File: config.mk
export PLATFORM = asap7
export DESIGN_NAME = spi_arbiter
export DESIGN_NICKNAME = d
export VERILOG_FILES = /design/src/rtl/spi_arbiter.sv
export SDC_FILE = /design/constraint.sdc
export NUM_CORES = 1
export LEC_CHECK = 0
export BUFFER_PORTS_ARGS = -buffer_cell BUFx2_ASAP7_75t_R
export CAP_MARGIN = 30
export CORE_MARGIN = 1.2
export CORE_UTILIZATION = 45
export CORNER = TC
export CTS_BUF_LIST = BUFx8_ASAP7_75t_R
export CTS_CLUSTER_SIZE = 8
export DETAILED_ROUTE_END_ITERATION = 6
export PLACE_DENSITY = 0.7
export SYNTH_ARGS = -nofsm -noshare
export SYNTH_HDL_FRONTEND = slang
export SYNTH_SLANG_ARGS = --single-unit
File: constraint.sdc
# times in ps, capacitances in fF
create_clock -name clk -period 310 [get_ports clk]
set_input_delay 62 -clock clk [delete_from_list [all_inputs] [get_ports clk]]
set_output_delay 62 -clock clk [all_outputs]
set_load 2 [all_outputs]
File: src/rtl/spi_arbiter.sv
// Two-requester arbiter in front of a single SPI master core: grants one
// requester at a time, launches its byte, returns the reply and enforces CS recovery.
module spi_arbiter #(
  parameter int GAP_CYCLES = 4,
  parameter int TIMEOUT    = 1023
) (
  input  logic       clk,
  input  logic       rst,
  input  logic       req0,
  input  logic       req1,
  input  logic [7:0] tx0,
  input  logic [7:0] tx1,
  output logic       ack0,
  output logic       ack1,
  output logic [7:0] rx0,
  output logic [7:0] rx1,
  output logic       err,
  output logic [1:0] grant,
  output logic       spi_start,
  output logic [7:0] spi_tx,
  input  logic       spi_busy,
  input  logic       spi_done,
  input  logic [7:0] spi_rx
);

  typedef enum logic [2:0] {
    IDLE   = 3'd0,
    LAUNCH = 3'd1,
    WAIT   = 3'd2,
    ACK    = 3'd3,
    GAP    = 3'd4
  } state_t;

  localparam logic [9:0]  TMO_LAST = 10'(TIMEOUT - 1);
  localparam logic [15:0] GAP_LAST = 16'(GAP_CYCLES - 1);

  state_t      state;
  logic        last;
  logic [9:0]  tmo_cnt;
  logic [15:0] gap_cnt;

  // last = 1 means requester 1 was served most recently, so requester 0 wins a tie.
  always_ff @(posedge clk or posedge rst) begin
    if (rst) begin
      state     <= IDLE;
      last      <= 1'b1;
      tmo_cnt   <= '0;
      gap_cnt   <= '0;
      grant     <= 2'b00;
      spi_tx    <= 8'h00;
      spi_start <= 1'b0;
      ack0      <= 1'b0;
      ack1      <= 1'b0;
      err       <= 1'b0;
      rx0       <= 8'h00;
      rx1       <= 8'h00;
    end else begin
      spi_start <= 1'b0;
      ack0      <= 1'b0;
      ack1      <= 1'b0;
      err       <= 1'b0;
      case (state)
        IDLE: begin
          if (req0 && (!req1 || last)) begin
            grant  <= 2'b01;
            spi_tx <= tx0;
            state  <= LAUNCH;
          end else if (req1) begin
            grant  <= 2'b10;
            spi_tx <= tx1;
            state  <= LAUNCH;
          end
        end
        LAUNCH: begin
          if (!spi_busy) begin
            spi_start <= 1'b1;
            tmo_cnt   <= '0;
            state     <= WAIT;
          end
        end
        WAIT: begin
          // A completion arriving on the expiry cycle still counts as success.
          if (spi_done) begin
            if (grant[1]) rx1 <= spi_rx;
            else          rx0 <= spi_rx;
            ack0  <= grant[0];
            ack1  <= grant[1];
            state <= ACK;
          end else if (tmo_cnt == TMO_LAST) begin
            ack0  <= grant[0];
            ack1  <= grant[1];
            err   <= 1'b1;
            state <= ACK;
          end else begin
            tmo_cnt <= tmo_cnt + 10'd1;
          end
        end
        ACK: begin
          last    <= grant[1];
          grant   <= 2'b00;
          gap_cnt <= '0;
          state   <= (GAP_CYCLES == 0) ? IDLE : GAP;
        end
        GAP: begin
          if (gap_cnt == GAP_LAST) state   <= IDLE;
          else                     gap_cnt <= gap_cnt + 16'd1;
        end
        default: state <= IDLE;
      endcase
    end
  end

endmodule

==> summary.md, run 1 <==
| Metric | Value |
|---|---|
| TritonCTS clock tree | `done` |
| DR WL/cell | `1.57 um` |
| Worst EP arrival | `340 ps` |
| Pwr Total | `0.000974 W` |
| Worst Setup End Kind | `flip-flop` |
| Fin nets | `503` |
| CTS Hold Bufs | `0` |
| CP max stage delay | `71 ps` |
| Resized cells post-CTS | `0` |
| Gr usage total | `6.99%` |
| Horiz. Die Dim | `12.5 um` |
| Crit path time final | `296 ps` |
| HP Class | `in2async` |
| Routability cong. | `0.571` |
| Iteration-0 DRC Markers | `87` |
| Routed WL | `861 um` |
| HPWL Detailed | `642 um` |
| Post-synth cell types | `29` |
| IO Count | `60` |
| CP cell instances | `OR5x1, OA31x2, AOI21x1, BUFx6f, OAI21x1, OA211x2` |
| Slew headroom | `66.9%` |
| Prevailing post-synth register cell | `DFFASRHQNx1` |
| Family with the most delay on the worst path | `compound AO/OA/AOI/OAI gates` |
| Vias | `3321` |
| Ys async rst share | `100%` |
| Critical R2R Launch | `tmo_cnt[6]` |
| Layout Cells excl Fill | `549` |
| Worst Max-Slew Pin Slew | `106 ps` |
| Fin. max-slew vios | `0` |
| Row count | `36` |
| Die area | `156 um2` |
| Required time worst endpoint | `354 ps` |
| Drt drc | `0` |
| R2r setup slk | `14 ps` |
| Antenna cells | `0` |
| FF+latch count, synth | `60` |
| Clk buf depth | `2` |
| DR vias/cell | `6.05` |
| DRT antenna net count | `0` |
| Buffers on Ports | `59` |
| Drt pass-1 iters | `4` |
| Peak VDD IR | `6.35 mV` |
| Status | `finished, final reports clean` |
| Placed insts | `530` |
| Root Buffer Master | `BUFx8` |
| Top layer in use | `M5` |
| Skew-Pair Late Insertion Delay | `52 ps` |
| LEAKAGE | `43.8 nW` |
| Setup TNS | `0 ps` |
| Area of the mapped netlist | `45.9 um2` |
| Clk sinks | `60` |
| CP Class | `reg2reg` |
| CP startpoint kind | `flip-flop` |
| First-pass GRT wire length | `1.42 mm` |
| H-tree depth | `3` |
| Worst-path maximum fanout | `9` |
| Setup-failing EPs final | `0` |
| Total grt overflow | `0` |
| Reg clk slew, reported paths | `13 ps` |
| Synth Instances | `324` |
| Layout cell share with drive strength beyond 1 | `34.2%` |
| Pin count of the biggest net entering global routing | `27` |
| Reg2reg path depth | `6` |
| Initial core utilization | `47.0%` |
| Final core occ | `60.6%` |
| RSZ-0062 raised after global routing | `no` |
| Fill count | `550` |
| Synthesized area per cell | `0.142 um2` |
| Worst r2r dst | `tmo_cnt[2]` |
| Fin crit share | `95.4%` |
| Num CTS Buffers | `9` |
| Fin. Hold Viols | `0` |
| Fmax | `3380 MHz` |
| Max Cap Viol | `0` |
| Critical path depth | `6` |
| CP max stage cell | `DFFASRHQNx1` |
| WP buf/inv | `1` |
| Total core area | `97.6 um2` |
| Die Y | `12.5 um` |
| Fin area | `59.2 um2` |
| Clk_skew | `2.84 ps` |
| Detail Route M3 WL | `389 um` |
| Critical Path Start | `tmo_cnt[6]` |
| Area grow syn2layout | `29.0%` |
| Dpl cell area | `56.5 um2` |
| DRT M2 WL | `348 um` |
| Yosys warns | `1` |
| Power Density | `16500 nW/um2` |
| Sequential area share after synthesis | `49.6%` |
| Vias in the first global route | `3133` |
| M4 WL | `94 um` |
[report_power, final]
part	internal (W)	switching, W
logic	0.000203	0.000217
registers	0.000289	0.0000519
clock network	0.000133	0.0000808
total	0.000624	0.000350
[worst reg2reg max path, delay by kind of cell, from the launching register on]
family,cells,stage delay [ps]
DFF,1,71
AOI/OAI and AO/OA,4,125
and+or+nand+nor,1,62
buffers and inverters,1,32
[layer usage]
layer / vias up / track usage [%]
M1: 1317 / -
M5: 0 / 2.31
M4: 25 / 2.92
M7: - / 0
M2: 1825 / 16.1
M6: 0 / 0
M3: 154 / 13.0
[layout make-up]
class	instances	area [um2]	share of cell area, %
sequential	60	22.7	38.5
multi-input combinational	188	19.4	32.7
timing repair buffer	92	7.30	12.3
inverter	62	2.76	4.66
tie	60	2.62	4.44
clock buffer	12	2.10	3.55
tap	72	2.10	3.55
clock inverter	3	0.160	0.271
[cells in the mapped netlist (6+ instances only)]
master,n,area (um2)
OAI21x1,6,0.700
DFFASRHQNx1,60,22.7
INVx1,60,2.62
AND4x1,7,0.714
NAND2x1,33,2.89
OR3x1,8,0.700
OR4x1,12,1.22
AOI21x1,13,1.52
BUFx2,12,0.875
OA211x2,14,1.63
AND3x1,9,0.787
OA21x2,25,2.55
NOR2x1,14,1.22
OAI22x1,6,0.875
AO21x1,16,1.40
[layout by cell type (no fill, tap or decap), types with 3 or more instances in the layout]
cell type and instances:
NAND2x1 33, BUFx3 31, OA211x2 14, OAI22x1 6, BUFx8 12, OAI21x1 6, OR5x1 5, OA21x2 25
INVx2 3, AND4x1 7, OR4x1 12, AO21x1 16, TIEHIx1 60, AND3x1 9, DFFASRHQNx1 60, NOR2x1 14
OR2x2 5, INVx1 61, XNOR2x2 5, AOI21x1 13, BUFx2 59, OR3x1 8
[state kept, by name, indices dropped and copies added, names as in the netlist]
register,cells
grant,2
ack1,1
tmo_cnt,10
gap_cnt,16
spi_tx,8
rx1,8
state,3
rx0,8
spi_start,1
err,1
ack0,1
last,1
[logic make-up (layout without fill, tap and decap cells)]
kind of cell           Yosys count  count (layout)  synth area share (%)
flip-flops                      60              60                  49.6
other                            1              60                0.0954
AO/OA/AOI/OAI                   83              83                  19.9
AND/OR/NAND/NOR                 99              99                  20.2
XOR/XNOR                         6               6                  2.10
buffers and inverters           75             169                  8.08
[through the flow]
step / hold WS (ps) / worst slack (ps)
final: 34.1 / 14.2
after global routing: 33.9 / 10.0
after CTS: 33.5 / 2.46
after detailed placement: 58.1 / 4.80
after global placement: 58.1 / 8.24
after floorplan: 56.0 / 3.07
[worst max path at each step]
stage               slack, ps          end
finish                     14   tmo_cnt[2]
global route               10   tmo_cnt[2]
CTS                         2   tmo_cnt[8]
detailed placement          5   tmo_cnt[8]
global placement            8   tmo_cnt[8]
floorplan                   3  gap_cnt[14]
[timing repair]
| item | 4_1_cts | 5_1_grt |
|---|---|---|
| endpoints found under the hold margin | 0 | 0 |
| setup buffers | 0 | 4 |
| setup endpoints to repair | 0 | 1 |
(Power assumes the default switching activity.)
==> run 2, diff against run 1 <==
--- a/config.mk
+++ b/config.mk
@@ -13,6 +13,7 @@
 export CTS_BUF_LIST = BUFx8_ASAP7_75t_R
 export CTS_CLUSTER_SIZE = 8
 export DETAILED_ROUTE_END_ITERATION = 6
+export GPL_TIMING_DRIVEN = 0
 export PLACE_DENSITY = 0.7
 export SYNTH_ARGS = -nofsm -noshare
 export SYNTH_HDL_FRONTEND = slang
==> run 2 against run 1 <==
Compared with the run above:
- wire length is 0.46% lower
- sequential cell count stayed put
- final area is 0.99% lower
- clock power hardly changed
- die area stayed put
==> summary.md, run 2 (synthesis results as in run 1) <==
| Metric | Value |
|---|---|
| Status | `finished, final reports clean` |
| CTS Hold Bufs | `0` |
| DRT M2 WL | `336 um` |
| IO Count | `60` |
| DR vias/cell | `6.04` |
| Critical Path End | `gap_cnt[14]` |
| Placed insts | `515` |
| Required time worst endpoint | `343 ps` |
| R2r setup slk | `7 ps` |
| Dpl ws | `-29.1 ps` |
| Total grt overflow | `0` |
| Slew headroom | `56.9%` |
| First-pass GRT wire length | `1.43 mm` |
| Detail Route M3 WL | `386 um` |
| HP Class | `in2reg` |
| H-tree depth | `3` |
| Fin crit share | `97.7%` |
| Crit path top cell by count | `OR4x1` |
| Pin count of the biggest net entering global routing | `32` |
| Reg clk slew, reported paths | `15 ps` |
| HPWL Detailed | `628 um` |
| Clk buf depth | `2` |
| Buffers on Ports | `59` |
| LEAKAGE | `42.2 nW` |
| Die area | `156 um2` |
| Worst Setup End Kind | `flip-flop` |
| Setup TNS | `0 ps` |
| Vias in the first global route | `3135` |
| CP max stage cell | `DFFASRHQNx1` |
| Max FFs per register | `16` |
| DR WL/cell | `1.58 um` |
| M4 WL | `111 um` |
| Power Density | `16500 nW/um2` |
| Most frequent cells in the layout | `BUFx2, INVx1, DFFASRHQNx1, TIEHIx1, NAND2x1` |
| Antenna cells | `0` |
| Reg2reg path depth | `5` |
| Routability cong. | `0.554` |
| Worst Max-Slew Pin Slew | `138 ps` |
| Drt drc | `0` |
| Fmax | `3300 MHz` |
| Vias | `3284` |
| DRT antenna net count | `0` |
| Area grow syn2layout | `27.7%` |
| CP max stage delay | `72 ps` |
| Total core area | `97.6 um2` |
| Largest register by flop count | `gap_cnt` |
| Num CTS Buffers | `9` |
| Drt pass-1 iters | `4` |
| Clk_skew | `3.34 ps` |
| TritonCTS clock tree | `done` |
| Fin. Hold Viols | `0` |
| Most common cell after layout, fill and taps aside | `BUFx2` |
| Fin. max-slew vios | `0` |
| Max Cap Viol | `0` |
| Worst r2r dst | `gap_cnt[14]` |
| Root Buffer Master | `BUFx8` |
| Worst EP arrival | `335 ps` |
| Row count | `36` |
| Horiz. Die Dim | `12.5 um` |
| Worst-path maximum fanout | `5` |
| Setup-failing EPs final | `0` |
| Biggest regs | `gap_cnt x16, tmo_cnt x10` |
| Peak VDD IR | `6.22 mV` |
| Die Y | `12.5 um` |
| Skew-Pair Late Insertion Delay | `52 ps` |
| Fill count | `551` |
| Crit path time final | `303 ps` |
| CP startpoint kind | `flip-flop` |
| Fin nets | `497` |
| CP Class | `reg2reg` |
| Top layer in use | `M5` |
| Critical R2R Launch | `gap_cnt[7]` |
| Clk sinks | `60` |
| Initial core utilization | `47.0%` |
| Routed WL | `857 um` |
| Post-route setup slack | `7.15 ps` |
| Layout cell share with drive strength beyond 1 | `33.9%` |
| Critical Path Start | `gap_cnt[7]` |
| Iteration-0 DRC Markers | `54` |
| Gr usage total | `7.03%` |
| RSZ-0062 raised after global routing | `no` |
| Layout Cells excl Fill | `544` |
| CP cell instances | `OR4x1, OR3x2, OR5x1, OR4x1, OAI21x1` |
## run 2: layout make-up
class	instances	area (um2)	area share [%]
sequential	60	22.7	38.8
multi-input combinational	188	19.4	33.1
timing repair buffer	73	5.76	9.83
inverter	62	2.76	4.71
tie	60	2.62	4.48
tap	72	2.10	3.58
clock buffer	11	1.92	3.29
buffer	13	0.962	1.64
clock inverter	5	0.321	0.548
## run 2: how the worst min path moves through the flow
stage	endpoint	slack [ps]	start	depth (start not counted)
5_1_grt	rx0[0]	33	spi_rx[0]	2
3_5_place_dp	spi_tx[1]	58	spi_tx[1]	1
6_report	rx1[5]	35	spi_rx[5]	2
3_3_place_gp	spi_tx[4]	58	spi_tx[4]	1
4_1_cts	rx1[5]	35	spi_rx[5]	2
2_1_floorplan	spi_tx[0]	56	spi_tx[0]	1
## run 2: power breakdown
part / total, W / internal (W) / switching, W
sequential: 0.000345 / 0.000289 / 0.0000559
combinational: 0.000407 / 0.000194 / 0.000213
clock: 0.000213 / 0.000125 / 0.0000883
total: 0.000965 / 0.000608 / 0.000358
## run 2: what timing repair did
action	4_1_cts	5_1_grt
gates resized for setup	0	1
endpoints found under the setup margin	11	3
pin swaps	0	2
setup buffers	7	6
## run 2: metal layers
| layer | vias up | GRT usage [%] |
|---|---|---|
| M1 | 1306 | - |
| M2 | 1763 | 16.6 |
| M3 | 188 | 13.2 |
| M4 | 27 | 2.76 |
| M5 | 0 | 2.02 |
| M6 | 0 | 0 |
| M7 | - | 0 |
## run 2: worst max-delay path, delay by kind of cell (launching register included)
family           cells  cell delay [ps]
AO/OA/AOI/OAI        1               10
flip-flops           1               72
AND/OR/NAND/NOR      4              201
## run 2: through the flow
step | cell area (um2) | utilization [%] | hold WS, ps | total power (W)
floorplan | 48.4 | - | 56.0 | 0.000643
global placement | 54.8 | 56.2 | 57.6 | 0.000739
detailed placement | 55.2 | 56.5 | 58.0 | 0.000744
CTS | 58.0 | 59.4 | 34.5 | 0.000970
global route | 58.6 | 60.0 | 32.9 | 0.00100
finish | 58.6 | 60.0 | 35.2 | 0.000965
==> run 3, diff against run 2 <==
--- a/config.mk
+++ b/config.mk
@@ -5,6 +5,7 @@
 export SDC_FILE = /design/constraint.sdc
 export NUM_CORES = 1
 export LEC_CHECK = 0
+export ABC_AREA = 1
 export BUFFER_PORTS_ARGS = -buffer_cell BUFx2_ASAP7_75t_R
 export CAP_MARGIN = 30
 export CORE_MARGIN = 1.2
@@ -14,7 +15,7 @@
 export CTS_CLUSTER_SIZE = 8
 export DETAILED_ROUTE_END_ITERATION = 6
 export GPL_TIMING_DRIVEN = 0
-export PLACE_DENSITY = 0.7
+export PLACE_DENSITY = 0.69
 export SYNTH_ARGS = -nofsm -noshare
 export SYNTH_HDL_FRONTEND = slang
 export SYNTH_SLANG_ARGS = --single-unit
==> run 3 against run 2 <==
Compared with the run above:
- cell count increased by 12%
- fmax increased by 8.0%
- critical path depth increased by 3
- sequential cell count unchanged
- synthesized cell count increased by 22%
- final area increased by 11%
- hold slack got worse by 27 ps
- clock power decreased by 4%
- sequential share of layout area decreased by 4.0 points
- setup slack improved by 22 ps
- combinational power increased by 17%
==> summary.md, run 3 <==
| Metric | Value |
|---|---|
| Setup bufs post-CTS | `0` |
| Reg clk slew, reported paths | `15 ps` |
| Power Density | `15500 nW/um2` |
| Layout cell share with drive strength beyond 1 | `26.4%` |
| HPWL Detailed | `756 um` |
| Synthesized area per cell | `0.135 um2` |
| DR vias/cell | `5.98` |
| Sequential area share after synthesis | `42.6%` |
| Fin. Hold Viols | `0` |
| Root Buffer Master | `BUFx8` |
| Vias | `3636` |
| Post-synth top area share | `42.6%` |
| Area of the mapped netlist | `53.4 um2` |
| CP Class | `reg2reg` |
| Resized cells post-CTS | `0` |
| FF+latch count, synth | `60` |
| TritonCTS clock tree | `done` |
| R2r setup slk | `30 ps` |
| Worst-path maximum fanout | `10` |
| Largest register by flop count | `gap_cnt` |
| Gr usage total | `7.14%` |
| CTS Hold Bufs | `0` |
| Setup TNS | `0 ps` |
| Max Cap Viol | `0` |
| LEAKAGE | `46.5 nW` |
| Horiz. Die Dim | `13.3 um` |
| Skew-Pair Late Insertion Delay | `53 ps` |
| CP startpoint kind | `flip-flop` |
| Fin crit share | `90.5%` |
| Ys async rst share | `100%` |
| RSZ-0062 raised after global routing | `no` |
| HP Class | `in2async` |
| Post-synth cell types | `31` |
| DRT M2 WL | `393 um` |
| Worst r2r dst | `tmo_cnt[4]` |
| Clk sinks | `60` |
| Biggest regs | `gap_cnt x16, tmo_cnt x10` |
| Slew headroom | `78.5%` |
| Clk_skew | `3.01 ps` |
| Fill count | `610` |
| Total grt overflow | `0` |
| Critical Path End | `tmo_cnt[4]` |
| Pwr Total | `0.00101 W` |
| Routed WL | `992 um` |
| Dpl cell area | `63.2 um2` |
| Fin nets | `555` |
| Drt pass-1 iters | `4` |
| Critical R2R Launch | `state[0]` |
| Vias in the first global route | `3652` |
| Placed insts | `592` |
| M4 WL | `92 um` |
| Peak VDD IR | `4.69 mV` |
| Buffers on Ports | `59` |
| Status | `finished, final reports clean` |
| H-tree depth | `3` |
| Setup-failing EPs final | `0` |
| Yosys warns | `1` |
| Critical Path Start | `state[0]` |
| Synth area leader | `DFFASRHQNx1` |
| First-pass GRT wire length | `1.68 mm` |
| Synth Instances | `394` |
| Die area | `177 um2` |
| Layout Cells excl Fill | `608` |
| Clk buf depth | `2` |
| Hold slack final | `8.11 ps` |
| Count leader, synth | `INVx1` |
| Die Y | `13.3 um` |
| Num CTS Buffers | `9` |
| Total core area | `114 um2` |
| Fin. max-slew vios | `0` |
| Fmax | `3570 MHz` |
| Drt drc | `0` |
| Max FFs per register | `16` |
| Required time worst endpoint | `343 ps` |
| Worst Setup End Kind | `flip-flop` |
| Pin count of the biggest net entering global routing | `32` |
| Routability cong. | `0.549` |
| Crit path time final | `280 ps` |
| IO Count | `60` |
| DR WL/cell | `1.63 um` |
| Initial core utilization | `46.9%` |
| Most frequent cells in the layout | `INVx1, BUFx2, DFFASRHQNx1, TIEHIx1, OAI21x1` |
| Detail Route M3 WL | `476 um` |
| Prevailing post-synth register cell | `DFFASRHQNx1` |
| Iteration-0 DRC Markers | `54` |
| Row count | `39` |
| DRT antenna net count | `0` |
| Worst Max-Slew Pin Slew | `68.9 ps` |
| Top cells by area, synth | `DFFASRHQNx1, OAI21x1, NOR2x1, INVx1, AO21x1` |
| Area grow syn2layout | `22.3%` |
| Reg2reg path depth | `8` |
| Fin area | `65.3 um2` |
| Commonest cells in the synthesized netlist | `INVx1, DFFASRHQNx1, OAI21x1` |
| Antenna cells | `0` |
| Most common cell after layout, fill and taps aside | `INVx1` |
| Worst EP arrival | `314 ps` |
-- run 3: area by class of cell --
class	count	area, um2	area share (%)
plain buffers	13	1.39	2.12
clock buffers	9	1.57	2.41
clock inverters	7	0.525	0.804
inverters	71	3.15	4.82
multi-input cells	249	26.1	39.9
flip-flops and latches	60	22.7	34.8
well taps	78	2.27	3.48
tie cells	60	2.62	4.02
repair buffers	61	4.94	7.57
-- run 3: per-layer routing --
layer  part of all wire (%)  track usage, %
M7                        0               0
M6                        0               0
M5                      3.0            2.46
M4                      9.3            3.37
M3                       48            14.1
M2                       40            15.1
-- run 3: cell families (layout without fill, tap and decap cells) --
kind of cell,Yosys count,count (layout),synth area share (%)
xor+xnor,5,5,1.50
buf+inv,84,161,8.47
flops,60,60,42.6
compound gates,102,102,21.0
other cells,1,60,0.0819
simple gates,142,142,26.4
-- run 3: worst min path at each step --
stage	depth (start not counted)	slack, ps	end
3_3_place_gp	1	61	ack0
4_1_cts	2	6	spi_tx[7]
2_1_floorplan	1	57	ack0
3_5_place_dp	1	61	ack0
5_1_grt	2	6	spi_tx[0]
6_report	2	8	spi_tx[0]
-- run 3: critical path: stages (launching register included) --
cell and delay [ps]:
DFFASRHQNx1 78, NAND2x2 34, NOR2x2 22, INVx2 24, NAND2x1 17, NAND3x1 18, BUFx3 37, OAI21x1 17
OAI21x1 11
-- run 3: power by group --
part           switching, W  internal, W  total (W)
sequential        0.0000519     0.000281   0.000333
combinational      0.000270     0.000205   0.000475
clock             0.0000967     0.000107   0.000204
-- run 3: metrics by stage --
| stage | setup WS (ps) | util (%) |
|---|---|---|
| floorplan | 18.0 | - |
| global placement | -64.8 | 55.0 |
| detailed placement | 30.1 | 55.6 |
| CTS | 32.4 | 57.4 |
| global route | 18.9 | 57.4 |
| finish | 29.5 | 57.4 |
